**config.mk**
```make
export PLATFORM = asap7
export DESIGN_NAME = bpsk_phase_gen
export DESIGN_NICKNAME = d
export VERILOG_FILES = /design/src/rtl/bpsk_phase_gen_pkg.sv /design/src/rtl/bpsk_symbol_timer.sv /design/src/rtl/bpsk_phase_gen.sv
export SDC_FILE = /design/constraint.sdc
export NUM_CORES = 1
export LEC_CHECK = 0
export ABC_AREA = 1
export BUFFER_PORTS_ARGS = -buffer_cell BUFx2_ASAP7_75t_R
export CORE_MARGIN = 1.2
export CORE_UTILIZATION = 59
export CORNER = BC
export DETAILED_ROUTE_END_ITERATION = 12
export PLACE_DENSITY = 0.8
export SYNTH_ARGS = -nofsm -noshare
export SYNTH_HDL_FRONTEND = slang
export SYNTH_HIERARCHICAL = 1
export SYNTH_MINIMUM_KEEP_SIZE = 0
export SYNTH_SLANG_ARGS = --single-unit
```
**constraint.sdc**
```tcl
# times in ps, capacitances in fF
create_clock -name clk -period 680 [get_ports clk]
set_input_delay 0 -clock clk [delete_from_list [all_inputs] [get_ports clk]]
set_output_delay 0 -clock clk [all_outputs]
set_load 1 [all_outputs]
```
**src/rtl/bpsk_phase_gen_pkg.sv**
```systemverilog
// bpsk_phase_gen_pkg: shared defaults, derived constants and FSM state type for the BPSK phase generator
package bpsk_phase_gen_pkg;
   localparam int DATA_WIDTH_DEF      = 12;
   localparam int SINE_RESOLUTION_DEF = 20;
   localparam int CYCLES_PER_BIT_DEF  = 2;
   localparam int HALF_RES            = SINE_RESOLUTION_DEF / 2;
   typedef enum logic {IDLE, RUN} state_t;
endpackage

```
**src/rtl/bpsk_symbol_timer.sv**
```systemverilog
// bpsk_symbol_timer: carrier phase and period counters marking the last cycle of each symbol
module bpsk_symbol_timer #(
   parameter int DATA_WIDTH      = 12,
   parameter int SINE_RESOLUTION = 20,
   parameter int CYCLES_PER_BIT  = 2,
   parameter int PW              = 1
) (
   input  logic                  clk,
   input  logic                  rst_n,
   input  logic                  run,
   input  logic                  load,
   output logic [DATA_WIDTH-1:0] phase_cnt,
   output logic [PW-1:0]         period_cnt,
   output logic                  last
);
   localparam logic [DATA_WIDTH-1:0] LAST_PH  = DATA_WIDTH'(SINE_RESOLUTION - 1);
   localparam logic [PW-1:0]         LAST_PER = PW'(CYCLES_PER_BIT - 1);
   logic wrap;
   assign wrap = phase_cnt == LAST_PH;
   assign last = run && wrap && period_cnt == LAST_PER;
   // step the phase every running cycle and the period on each phase wrap; a transfer restarts both
   always_ff @(posedge clk or negedge rst_n) begin
      if (!rst_n) begin
         phase_cnt  <= '0;
         period_cnt <= '0;
      end else if (load) begin
         phase_cnt  <= '0;
         period_cnt <= '0;
      end else if (run) begin
         phase_cnt <= wrap ? '0 : phase_cnt + 1'b1;
         if (wrap) period_cnt <= period_cnt == LAST_PER ? '0 : period_cnt + 1'b1;
      end
   end
endmodule

```
**src/rtl/bpsk_phase_gen.sv**
```systemverilog
// bpsk_phase_gen: BPSK sine-table phase source; define BPSK_DIFF_EN for differential encoding
module bpsk_phase_gen
   import bpsk_phase_gen_pkg::*;
#(
   parameter int DATA_WIDTH      = DATA_WIDTH_DEF,
   parameter int SINE_RESOLUTION = SINE_RESOLUTION_DEF,
   parameter int CYCLES_PER_BIT  = CYCLES_PER_BIT_DEF
) (
   input  logic                  clk,
   input  logic                  rst_n,
   input  logic                  bit_data,
   input  logic                  bit_valid,
   output logic                  bit_ready,
   output logic [DATA_WIDTH-1:0] phase,
   output logic                  phase_valid,
   output logic                  symbol_start
);
   localparam int PW = CYCLES_PER_BIT > 1 ? $clog2(CYCLES_PER_BIT) : 1;
   localparam logic [DATA_WIDTH-1:0] HALF  = DATA_WIDTH'(SINE_RESOLUTION / 2);
   localparam logic [DATA_WIDTH:0]   RES_X = (DATA_WIDTH + 1)'(SINE_RESOLUTION);
   state_t state, state_next;
   logic [DATA_WIDTH-1:0] phase_cnt, cur_offset, new_offset, phase_next;
   logic [PW-1:0] period_cnt;
   logic last, xfer;
   logic [DATA_WIDTH:0] sum;
   bpsk_symbol_timer #(
      .DATA_WIDTH(DATA_WIDTH),
      .SINE_RESOLUTION(SINE_RESOLUTION),
      .CYCLES_PER_BIT(CYCLES_PER_BIT),
      .PW(PW)
   ) u_timer (
      .clk(clk),
      .rst_n(rst_n),
      .run(state == RUN),
      .load(xfer),
      .phase_cnt(phase_cnt),
      .period_cnt(period_cnt),
      .last(last)
   );
   assign bit_ready = state == IDLE || last;
   assign xfer      = bit_valid && bit_ready;
`ifdef BPSK_DIFF_EN
   logic [DATA_WIDTH-1:0] prev_offset;
   assign new_offset = bit_data ? prev_offset : (prev_offset == '0 ? HALF : '0);
   // remember the last transmitted offset so each zero bit flips the carrier; survives underflow
   always_ff @(posedge clk or negedge rst_n) begin
      if (!rst_n) prev_offset <= '0;
      else if (xfer) prev_offset <= new_offset;
   end
`else
   assign new_offset = bit_data ? '0 : HALF;
`endif
   // next state: leave IDLE on a transfer, fall back to IDLE when a symbol ends with no new bit
   always_comb begin
      state_next = state;
      state_next = state == IDLE ? (xfer ? RUN : IDLE) : (last && !xfer ? IDLE : RUN);
   end
   // table index with the symbol offset folded back into 0..SINE_RESOLUTION-1
   always_comb begin
      sum        = {1'b0, phase_cnt} + {1'b0, cur_offset};
      phase_next = DATA_WIDTH'(sum >= RES_X ? sum - RES_X : sum);
   end
   // state register and offset captured with each accepted bit
   always_ff @(posedge clk or negedge rst_n) begin
      if (!rst_n) begin
         state      <= IDLE;
         cur_offset <= '0;
      end else begin
         state <= state_next;
         if (xfer) cur_offset <= new_offset;
      end
   end
   // registered outputs, one cycle behind the counters
   always_ff @(posedge clk or negedge rst_n) begin
      if (!rst_n) begin
         phase        <= '0;
         phase_valid  <= 1'b0;
         symbol_start <= 1'b0;
      end else begin
         phase        <= state == RUN ? phase_next : '0;
         phase_valid  <= state == RUN;
         symbol_start <= state == RUN && phase_cnt == '0 && period_cnt == '0;
      end
   end
endmodule
```
==> results.cfg, run 1 <==
[timing]
skew_ps = 3.46
hold_viol = 0
tns_ps = 0
setup-violations-final = 0
worst_pin_slew_ps = 96.2
fmax_ghz = 3.34
slew_viol_final = 0
finalCriticalPeriod_ps = 300
layout_setup_ws_ps = 380
rsz0062_at_grt = no
max_slew_margin_pct = 69.9
finalCritPeriodShare_pct = 44.1
hold_slack_ps = 8.59

[placed_design]
dp_hpwl_um = 397
placed_area_um2 = 35.7
place_inst = 341
gp_congestion = 0.524
port_buffers = 18
dp_slack_ps = 386

[global_routing]
overflow = 0
grt_max_degree = 30
track_usage_pct = 6.81
grt_pass1_vias = 1964
grt_pass1_wl_um = 844

[worst_hold_path]
hp-class = input port to async pin

[synth]
yosysSeqAreaShare_pct = 34.3
ys_types = 30
syn_inst = 247
synth_top_area_share_pct = 34.3
syn-cell-area_um2 = 32.0
synth.area.top_cells = DFFASRHQNx1, NAND2x1, NOR2x1, INVx1, AOI21x1
syn_area_per_cell_um2 = 0.130
yosysWarnings = 33
synth_seq_cells = 29
yosys.area.top_type = DFFASRHQNx1

[critical_path]
crit_family = simple AND/OR/NAND/NOR gates
crit_buf_inv = 3
cp-end-kind = flip-flop
path_max_fanout = 14
cpMostUsedCell = NAND2x1
critPathKind = flip-flop to flip-flop
cp_data_required_time_ps = 706
start_kind = flip-flop
crit_chain = INVx2 -> AND3x1 -> INVx1 -> NOR2x1 -> AND3x1 -> INVx1 -> NAND2x1 -> AND2x2 -> NOR2x2 -> NOR2x1 -> NAND2x1 -> NAND2x1 -> AND3x2
critPathArrivalTime_ps = 326
max_stage_delay_ps = 56
crit_slowest_cell = DFFASRHQNx1

[floorplan]
rows = 26
initial_core_util_pct = 62.6
die_x_um = 9.77
num_io_pins = 19
dieHeight_um = 9.77
die_area_um2 = 95.4
core-area_um2 = 51.2

[clocking]
cts_buffer_depth = 2
htree_num_levels = 2
cts_hold_buf = 9
clock_latency_ps = 38
postCtsSetupRepairBufs = 0
cts_tree = done
cts_buffers = 5
clk_pin_slew_worst_paths_ps = 21
cts.repair.resized = 0
cts_num_sinks = 29
cts-root-buf = BUFx2

[routing]
drc = 0
post_drt_wl_per_cell_um = 1.39
wl_um = 497
m4_length_um = 23
wl_m2_um = 192
drtIter0Drc = 55
vias_per_cell = 5.70
wl_m3_um = 270
dr.pass1.iters = 4
ant_nets = 0
dr_total_vias = 2042

[finish]
instances_no_fill = 358
diodes = 0
nets = 309
mostFrequentLayoutCell = INVx1
finish.instance_area_um2 = 37.2
area_growth_pct = 16.3
final_cell_mix = INVx1, NAND2x1, BUFx2
drive_gt1_share_pct = 28.4
fill_cells = 301

[run_status]
outcome = completed

[power]
p_leak_nw = 20.3
power_density_mw_per_mm2 = 12200
vdd.ir_drop.worst_uv = 2290

[job]
max_cap_violations = 0
## cells by family (layout without fill, tap and decap cells)
logic type,Yosys count,count (layout),synth area share [%]
other,2,29,0.273
XOR/XNOR,16,16,8.06
flip-flops,29,29,34.3
AO/OA/AOI/OAI,38,38,13.2
buffers and inverters,56,88,9.11
AND/OR/NAND/NOR,106,106,35.0
## final timing paths
path                           start                    to  slack [ps]  depth (start not counted)
hold reg to reg                state             phase[10]          44                          1
hold / removal                 rst_n             phase[10]           9                          4
max in group asynchronous      rst_n              phase[0]         649                          4
setup / recovery               state  u_timer/phase_cnt[6]         380                         13
min in group clk           bit_valid                 state           9                          5
setup reg to reg               state  u_timer/phase_cnt[6]         380                         13
## where the power goes
part / total (W) / leakage [nW] / internal [W] / switching (W)
combinational: 0.000276 / 16.2 / 0.000118 / 0.000158
clock: 0.0000551 / 0.718 / 0.0000315 / 0.0000236
sequential: 0.000124 / 3.41 / 0.0000996 / 0.0000239
## cell usage after synthesis
master / instances
AND3x2: 2
INVx1: 46
TIEHIx1: 2
INVx8: 1
AOI21x1: 16
XOR2x2: 11
NAND2x2: 8
NAND3x1: 6
DFFASRHQNx1: 29
NOR3x1: 2
OR5x1: 2
XNOR2x2: 4
INVx4: 1
NAND3x2: 1
BUFx2: 1
NOR2x2: 8
INVx3: 1
XOR2x1: 1
OAI21x1: 10
INVx2: 4
BUFx6f: 2
OR4x1: 1
OAI22x1: 2
OA21x2: 2
NOR2x1: 29
AND2x2: 7
AO21x1: 8
AND3x1: 5
NAND2x1: 33
AND2x4: 2
## through the flow
step | util (%) | power, W
after floorplan | - | 0.000373
after global placement | 69.7 | 0.000399
after detailed placement | 69.7 | 0.000402
after CTS | 72.7 | 0.000456
after global routing | 72.7 | 0.000473
final | 72.7 | 0.000455
## state kept, by name, summed over array words and instances, names as in the netlist
| name | flops |
|---|---|
| u_timer/phase_cnt | 12 |
| phase_valid | 1 |
| phase | 12 |
| state | 1 |
| cur_offset | 1 |
| symbol_start | 1 |
| u_timer/period_cnt | 1 |
## layout make-up
class / instances / area [um^2] / share of cell area (%)
flip-flops and latches: 29 / 11.0 / 29.5
inverters: 53 / 2.55 / 6.85
repair buffers: 27 / 1.97 / 5.29
multi-input cells: 160 / 18.0 / 48.4
clock buffers: 8 / 0.904 / 2.43
well taps: 52 / 1.52 / 4.07
tie cells: 29 / 1.27 / 3.41
## metal layers
layer	global-route usage [%]	vias up	part of all wire [%]
M1	-	830	-
M2	13.9	1134	39
M3	14.9	67	54
M4	2.05	11	4.6
M5	1.91	0	2.2
M6	0	0	0
M7	0	-	0
## worst reg2reg max path, stage by stage (launching register included)
cell and delay, ps:
DFFASRHQNx1 56, INVx2 35, AND3x1 30, INVx1 9, NOR2x1 11, AND3x1 19
INVx1 8, NAND2x1 10, AND2x2 30, NOR2x2 18, NOR2x1 19, NAND2x1 13
NAND2x1 10, AND3x2 21
No activity file was read; power rests on OpenSTA's default activity.
==> run 2: changes to the inputs <==
--- a/config.mk
+++ b/config.mk
@@ -8,10 +8,10 @@
 export ABC_AREA = 1
 export BUFFER_PORTS_ARGS = -buffer_cell BUFx2_ASAP7_75t_R
 export CORE_MARGIN = 1.2
-export CORE_UTILIZATION = 59
+export CORE_UTILIZATION = 54
 export CORNER = BC
 export DETAILED_ROUTE_END_ITERATION = 12
-export PLACE_DENSITY = 0.8
+export PLACE_DENSITY = 0.78
 export SYNTH_ARGS = -nofsm -noshare
 export SYNTH_HDL_FRONTEND = slang
 export SYNTH_HIERARCHICAL = 1
==> constraint.sdc (replaced) <==
# times in ps, capacitances in fF
create_clock -name clk -period 260 [get_ports clk]
set_input_delay 0 -clock clk [delete_from_list [all_inputs] [get_ports clk]]
set_output_delay 0 -clock clk [all_outputs]
set_load 1 [all_outputs]
==> results.cfg, run 2 (same netlist as run 1, synthesis figures left out) <==
[finish]
fill_cells = 290
instances_no_fill = 377
area_growth_pct = 21.9
drive_gt1_share_pct = 33.1
multi_input_area_um2 = 18.2
top_regs = phase: 12 flops, u_timer/phase_cnt: 12 flops
final_cell_mix = INVx1, BUFx2, NAND2x1
ff_latch_area_um2 = 11.0
nets = 326
mostFrequentLayoutCell = INVx1
diodes = 0

[clocking]
clock_latency_ps = 37
htree_num_levels = 2
cts_buffer_depth = 2
cts_num_sinks = 29
clk_pin_slew_worst_paths_ps = 21
cts_buffers = 5
cts-root-buf = BUFx2
cts_tree = done

[timing]
worst_pin_slew_ps = 101
hold_viol = 0
slew_viol_final = 0
finalCriticalPeriod_ps = 249
hold_slack_ps = 1.78
max_slew_margin_pct = 68.3
skew_ps = 2.99
fmax_ghz = 4.02
rsz0062_at_grt = no
setup-violations-final = 0
finalCritPeriodShare_pct = 95.7

[power]
vdd.ir_drop.worst_uv = 6230
p_leak_nw = 22.1
power_density_mw_per_mm2 = 31700

[critical_path]
path_max_fanout = 6
start_kind = flip-flop
crit_chain = INVx1 -> INVx1 -> OAI21x1 -> XOR2x1 -> NAND2x2 -> NAND3x2 -> NOR2x2 -> NAND2x2 -> OAI21x1 -> AOI21x1
crit_slowest_cell = DFFASRHQNx1
reg2reg_depth = 10
critPathArrivalTime_ps = 273
crit_buf_inv = 2
crit_family = compound AO/OA/AOI/OAI gates
max_stage_delay_ps = 48
cp_data_required_time_ps = 284
cp.depth = 10
critPathKind = flip-flop to flip-flop
cp-end-kind = flip-flop

[floorplan]
die_area_um2 = 102
die_x_um = 10.1
core-area_um2 = 55.5
initial_core_util_pct = 57.7
rows = 27
num_io_pins = 19
dieHeight_um = 10.1

[routing]
ant_nets = 0
post_drt_wl_per_cell_um = 1.33
wl_um = 503
vias_per_cell = 5.54
drtIter0Drc = 23
dr_total_vias = 2090
dr.pass1.iters = 3
drc = 0

[worst_hold_path]
hp-class = input port to flip-flop
hold_depth = 4

[global_routing]
grt_pass1_vias = 1934
grt_pass1_wl_um = 844
grt_max_degree = 30
overflow = 0
track_usage_pct = 6.58

[run_status]
outcome = completed

[placed_design]
port_buffers = 18
gp_congestion = 0.550
place_inst = 356
dp_hpwl_um = 399

[job]
max_cap_violations = 0
[run 2: changes by cell type in the layout (fill, tap and decap cells not counted), sizes merged]
cell | before | now
BUF | 35 | 52
[run 2: stage by stage]
step	total power [W]	cell area (um^2)	setup WS, ps	util [%]	TNS, ps
floorplan	0.000977	33.3	-11.1	-	-57.1
global placement	0.00108	37.0	10.1	66.7	0
detailed placement	0.00109	37.0	7.55	66.7	0
CTS	0.00123	38.6	3.70	69.5	0
global route	0.00129	39.0	0.978	70.3	0
finish	0.00124	39.0	11.2	70.3	0
[run 2: worst min-delay path: stages]
cell	delay [ps]
BUFx2	10
BUFx2	13
AND2x4	17
NOR3x1	12
[run 2: layout make-up]
class | count | share of cell area [%]
Clock buffer | 8 | 2.32
Inverter | 53 | 6.65
Multi-Input combinational cell | 160 | 46.6
Sequential cell | 29 | 28.2
Tap cell | 54 | 4.03
Tie cell | 29 | 3.25
Timing Repair Buffer | 44 | 9.00
[run 2: routing by layer]
layer  vias to the layer above  track usage, %  routed length (um)
M4                          15            2.02                  37
M6                           0               0                   0
M7                           -               0                   0
M5                           0            2.09                  13
M2                        1139            12.9                 178
M3                          70            14.7                 274
M1                         866               -                   -
[run 2: path summary, 6_finish.rpt]
kind / startpoint / to / slack, ps
setup reg to reg: u_timer/phase_cnt[2] / phase[6] / 11
hold / removal: bit_valid / u_timer/phase_cnt[8] / 2
max in group asynchronous: rst_n / cur_offset[1] / 227
setup / recovery: u_timer/phase_cnt[2] / phase[6] / 11
hold reg to reg: u_timer/phase_cnt[7] / u_timer/phase_cnt[7] / 48
min in group asynchronous: rst_n / u_timer/phase_cnt[0] / 5
[run 2: power by group]
part | total, W | switching (W) | internal, W
clock network | 0.000142 | 0.0000601 | 0.0000822
registers | 0.000296 | 0.0000396 | 0.000257
logic | 0.000801 | 0.000447 | 0.000353
total | 0.00124 | 0.000547 | 0.000692
[run 2: timing repair]
| item | CTS | global route |
|---|---|---|
| hold buffers | 9 | 0 |
| setup buffers | 0 | 4 |
| endpoints found under the hold margin | 32 | 0 |
| gates resized for setup | 0 | 2 |
| endpoints found under the setup margin | 0 | 9 |
==> run 3: changes to the inputs <==
--- a/config.mk
+++ b/config.mk
@@ -6,12 +6,13 @@
 export NUM_CORES = 1
 export LEC_CHECK = 0
 export ABC_AREA = 1
-export BUFFER_PORTS_ARGS = -buffer_cell BUFx2_ASAP7_75t_R
+export BUFFER_PORTS_ARGS = -buffer_cell BUFx4_ASAP7_75t_R
 export CORE_MARGIN = 1.2
 export CORE_UTILIZATION = 54
 export CORNER = BC
 export DETAILED_ROUTE_END_ITERATION = 12
 export PLACE_DENSITY = 0.78
+export SETUP_SLACK_MARGIN = 50.0
 export SYNTH_ARGS = -nofsm -noshare
 export SYNTH_HDL_FRONTEND = slang
 export SYNTH_HIERARCHICAL = 1
==> results.cfg, run 3 (same netlist as run 1, synthesis figures left out) <==
[run_status]
outcome = completed

[clocking]
cts_buffer_depth = 2
clk_pin_slew_worst_paths_ps = 22
clock_latency_ps = 37
htree_num_levels = 2
cts_buffers = 5
cts-root-buf = BUFx2
cts_num_sinks = 29
cts_tree = done

[finish]
finish.instance_area_um2 = 44.0
drive_gt1_share_pct = 43.2
area_growth_pct = 37.5
nets = 371
top_regs = phase: 12 flops, u_timer/phase_cnt: 12 flops
diodes = 0
mostFrequentLayoutCell = BUFx3
final_cell_mix = BUFx3, INVx1, NAND2x1
instances_no_fill = 422

[floorplan]
num_io_pins = 19
die_x_um = 10.1
initial_core_util_pct = 57.7
core-area_um2 = 55.5
dieHeight_um = 10.1
rows = 27
die_area_um2 = 102

[critical_path]
cpMostUsedCell = NAND2x1
max_stage_delay_ps = 51
rrSetupSlack_ps = 15
path_max_fanout = 4
critPathArrivalTime_ps = 269
crit_buf_inv = 3
crit_slowest_cell = DFFASRHQNx1
cp_data_required_time_ps = 284
critPathKind = flip-flop to flip-flop
crit_chain = INVx3 -> AND3x1 -> INVx1 -> NOR2x1 -> AND3x1 -> INVx1 -> NAND2x1 -> AND2x4 -> NOR2x2 -> NOR2x2 -> NAND2x1 -> NAND2x1 -> AND3x2
start_kind = flip-flop
crit_family = simple AND/OR/NAND/NOR gates
cp-end-kind = flip-flop

[global_routing]
grt_pass1_vias = 2288
grt_pass1_wl_mm = 1.03
grt_max_degree = 30
overflow = 0
track_usage_pct = 7.96

[power]
vdd.ir_drop.worst_uv = 7600
switching_power_w = 0.000609
pwr-share-clk_pct = 9.8
swShare_pct = 41.7
internal_power_w = 0.000849
combPwrFrac_pct = 69.6
power_density_mw_per_mm2 = 33100
seq_power_share_pct = 20.6
p_leak_nw = 27.7

[job]
max_cap_violations = 0

[placed_design]
dp_hpwl_um = 424
gp_congestion = 0.547
placed_area_um2 = 37.6
port_buffers = 18
place_inst = 357

[timing]
setup-violations-final = 0
slew_viol_final = 0
max_slew_margin_pct = 70.0
finalCritPeriodShare_pct = 94.3
fmax_ghz = 4.08
worst_pin_slew_ps = 96.0
skew_ps = 3.32
rsz0062_at_grt = yes
finalCriticalPeriod_ps = 245
hold_viol = 0

[routing]
drtIter0Drc = 36
dr.pass1.iters = 3
wl_m3_um = 368
m4_length_um = 49
wl_um = 637
drc = 0
ant_nets = 0
vias_per_cell = 5.76
wl_m2_um = 204
post_drt_wl_per_cell_um = 1.51
dr_total_vias = 2432

[worst_hold_path]
hp-class = input port to flip-flop
==> run 3: worst min-delay path, delay by kind of cell <==
kind	cells	cell delay, ps
AO/OA/AOI/OAI	1	13
buffers and inverters	3	42
==> run 3: repair_timing <==
item | CTS | global route
setup buffers | 38 | 12
pin swaps | 29 | 12
resized for setup | 13 | 1
hold buffers | 6 | 1
endpoints found under the setup margin | 24 | 24
hold endpoints to repair | 31 | 1
==> run 3: routing by layer <==
metal | track usage, % | share of wire, % | up-vias
M4 | 1.94 | 7.7 | 17
M1 | - | - | 955
M7 | 0 | 0 | -
M5 | 1.84 | 2.2 | 0
M6 | 0 | 0 | 0
M2 | 15.3 | 32 | 1329
M3 | 19.0 | 58 | 131
==> run 3: cell type report <==
type / instances / area, um^2
Tap cell: 54 / 1.57
Timing Repair Buffer: 89 / 8.12
Multi-Input combinational cell: 160 / 18.5
Fill cell: 249 / 11.5
Tie cell: 29 / 1.27
Clock buffer: 8 / 0.904
Inverter: 53 / 2.67
Sequential cell: 29 / 11.0
==> run 3: final timing paths <==
kind / start / to / depth (start not counted)
min reg2reg: u_timer/phase_cnt[10] / u_timer/phase_cnt[10] / 2
min in group asynchronous: rst_n / u_timer/phase_cnt[0] / 4
max in group asynchronous: rst_n / phase[3] / 4
max: state / u_timer/phase_cnt[6] / 13
min: bit_valid / state / 4
max reg2reg: state / u_timer/phase_cnt[6] / 13
==> run 3: stage by stage <==
| stage | setup WS [ps] | TNS, ps | utilization [%] | hold WS [ps] | total power (W) |
|---|---|---|---|---|---|
| CTS | 21.2 | 0 | 77.3 | 2.62 | 0.00141 |
| detailed placement | 6.07 | 0 | 67.8 | 10.0 | 0.00112 |
| global route | 6.23 | 0 | 79.3 | 2.22 | 0.00151 |
| floorplan | -11.1 | -56.5 | - | -16.9 | 0.000980 |
| global placement | 8.28 | 0 | 67.8 | 9.91 | 0.00110 |
| finish | 14.9 | 0 | 79.3 | 4.22 | 0.00146 |
==> run 3: power by group through the flow <==
stage          Combinational [W]  Clock, W  Sequential (W)
2_1_floorplan           0.000661         0        0.000318
3_3_place_gp            0.000799         0        0.000306
3_5_place_dp            0.000808         0        0.000308
4_1_cts                 0.000971  0.000143        0.000300
5_1_grt                  0.00106  0.000149        0.000304
6_report                 0.00101  0.000143        0.000300
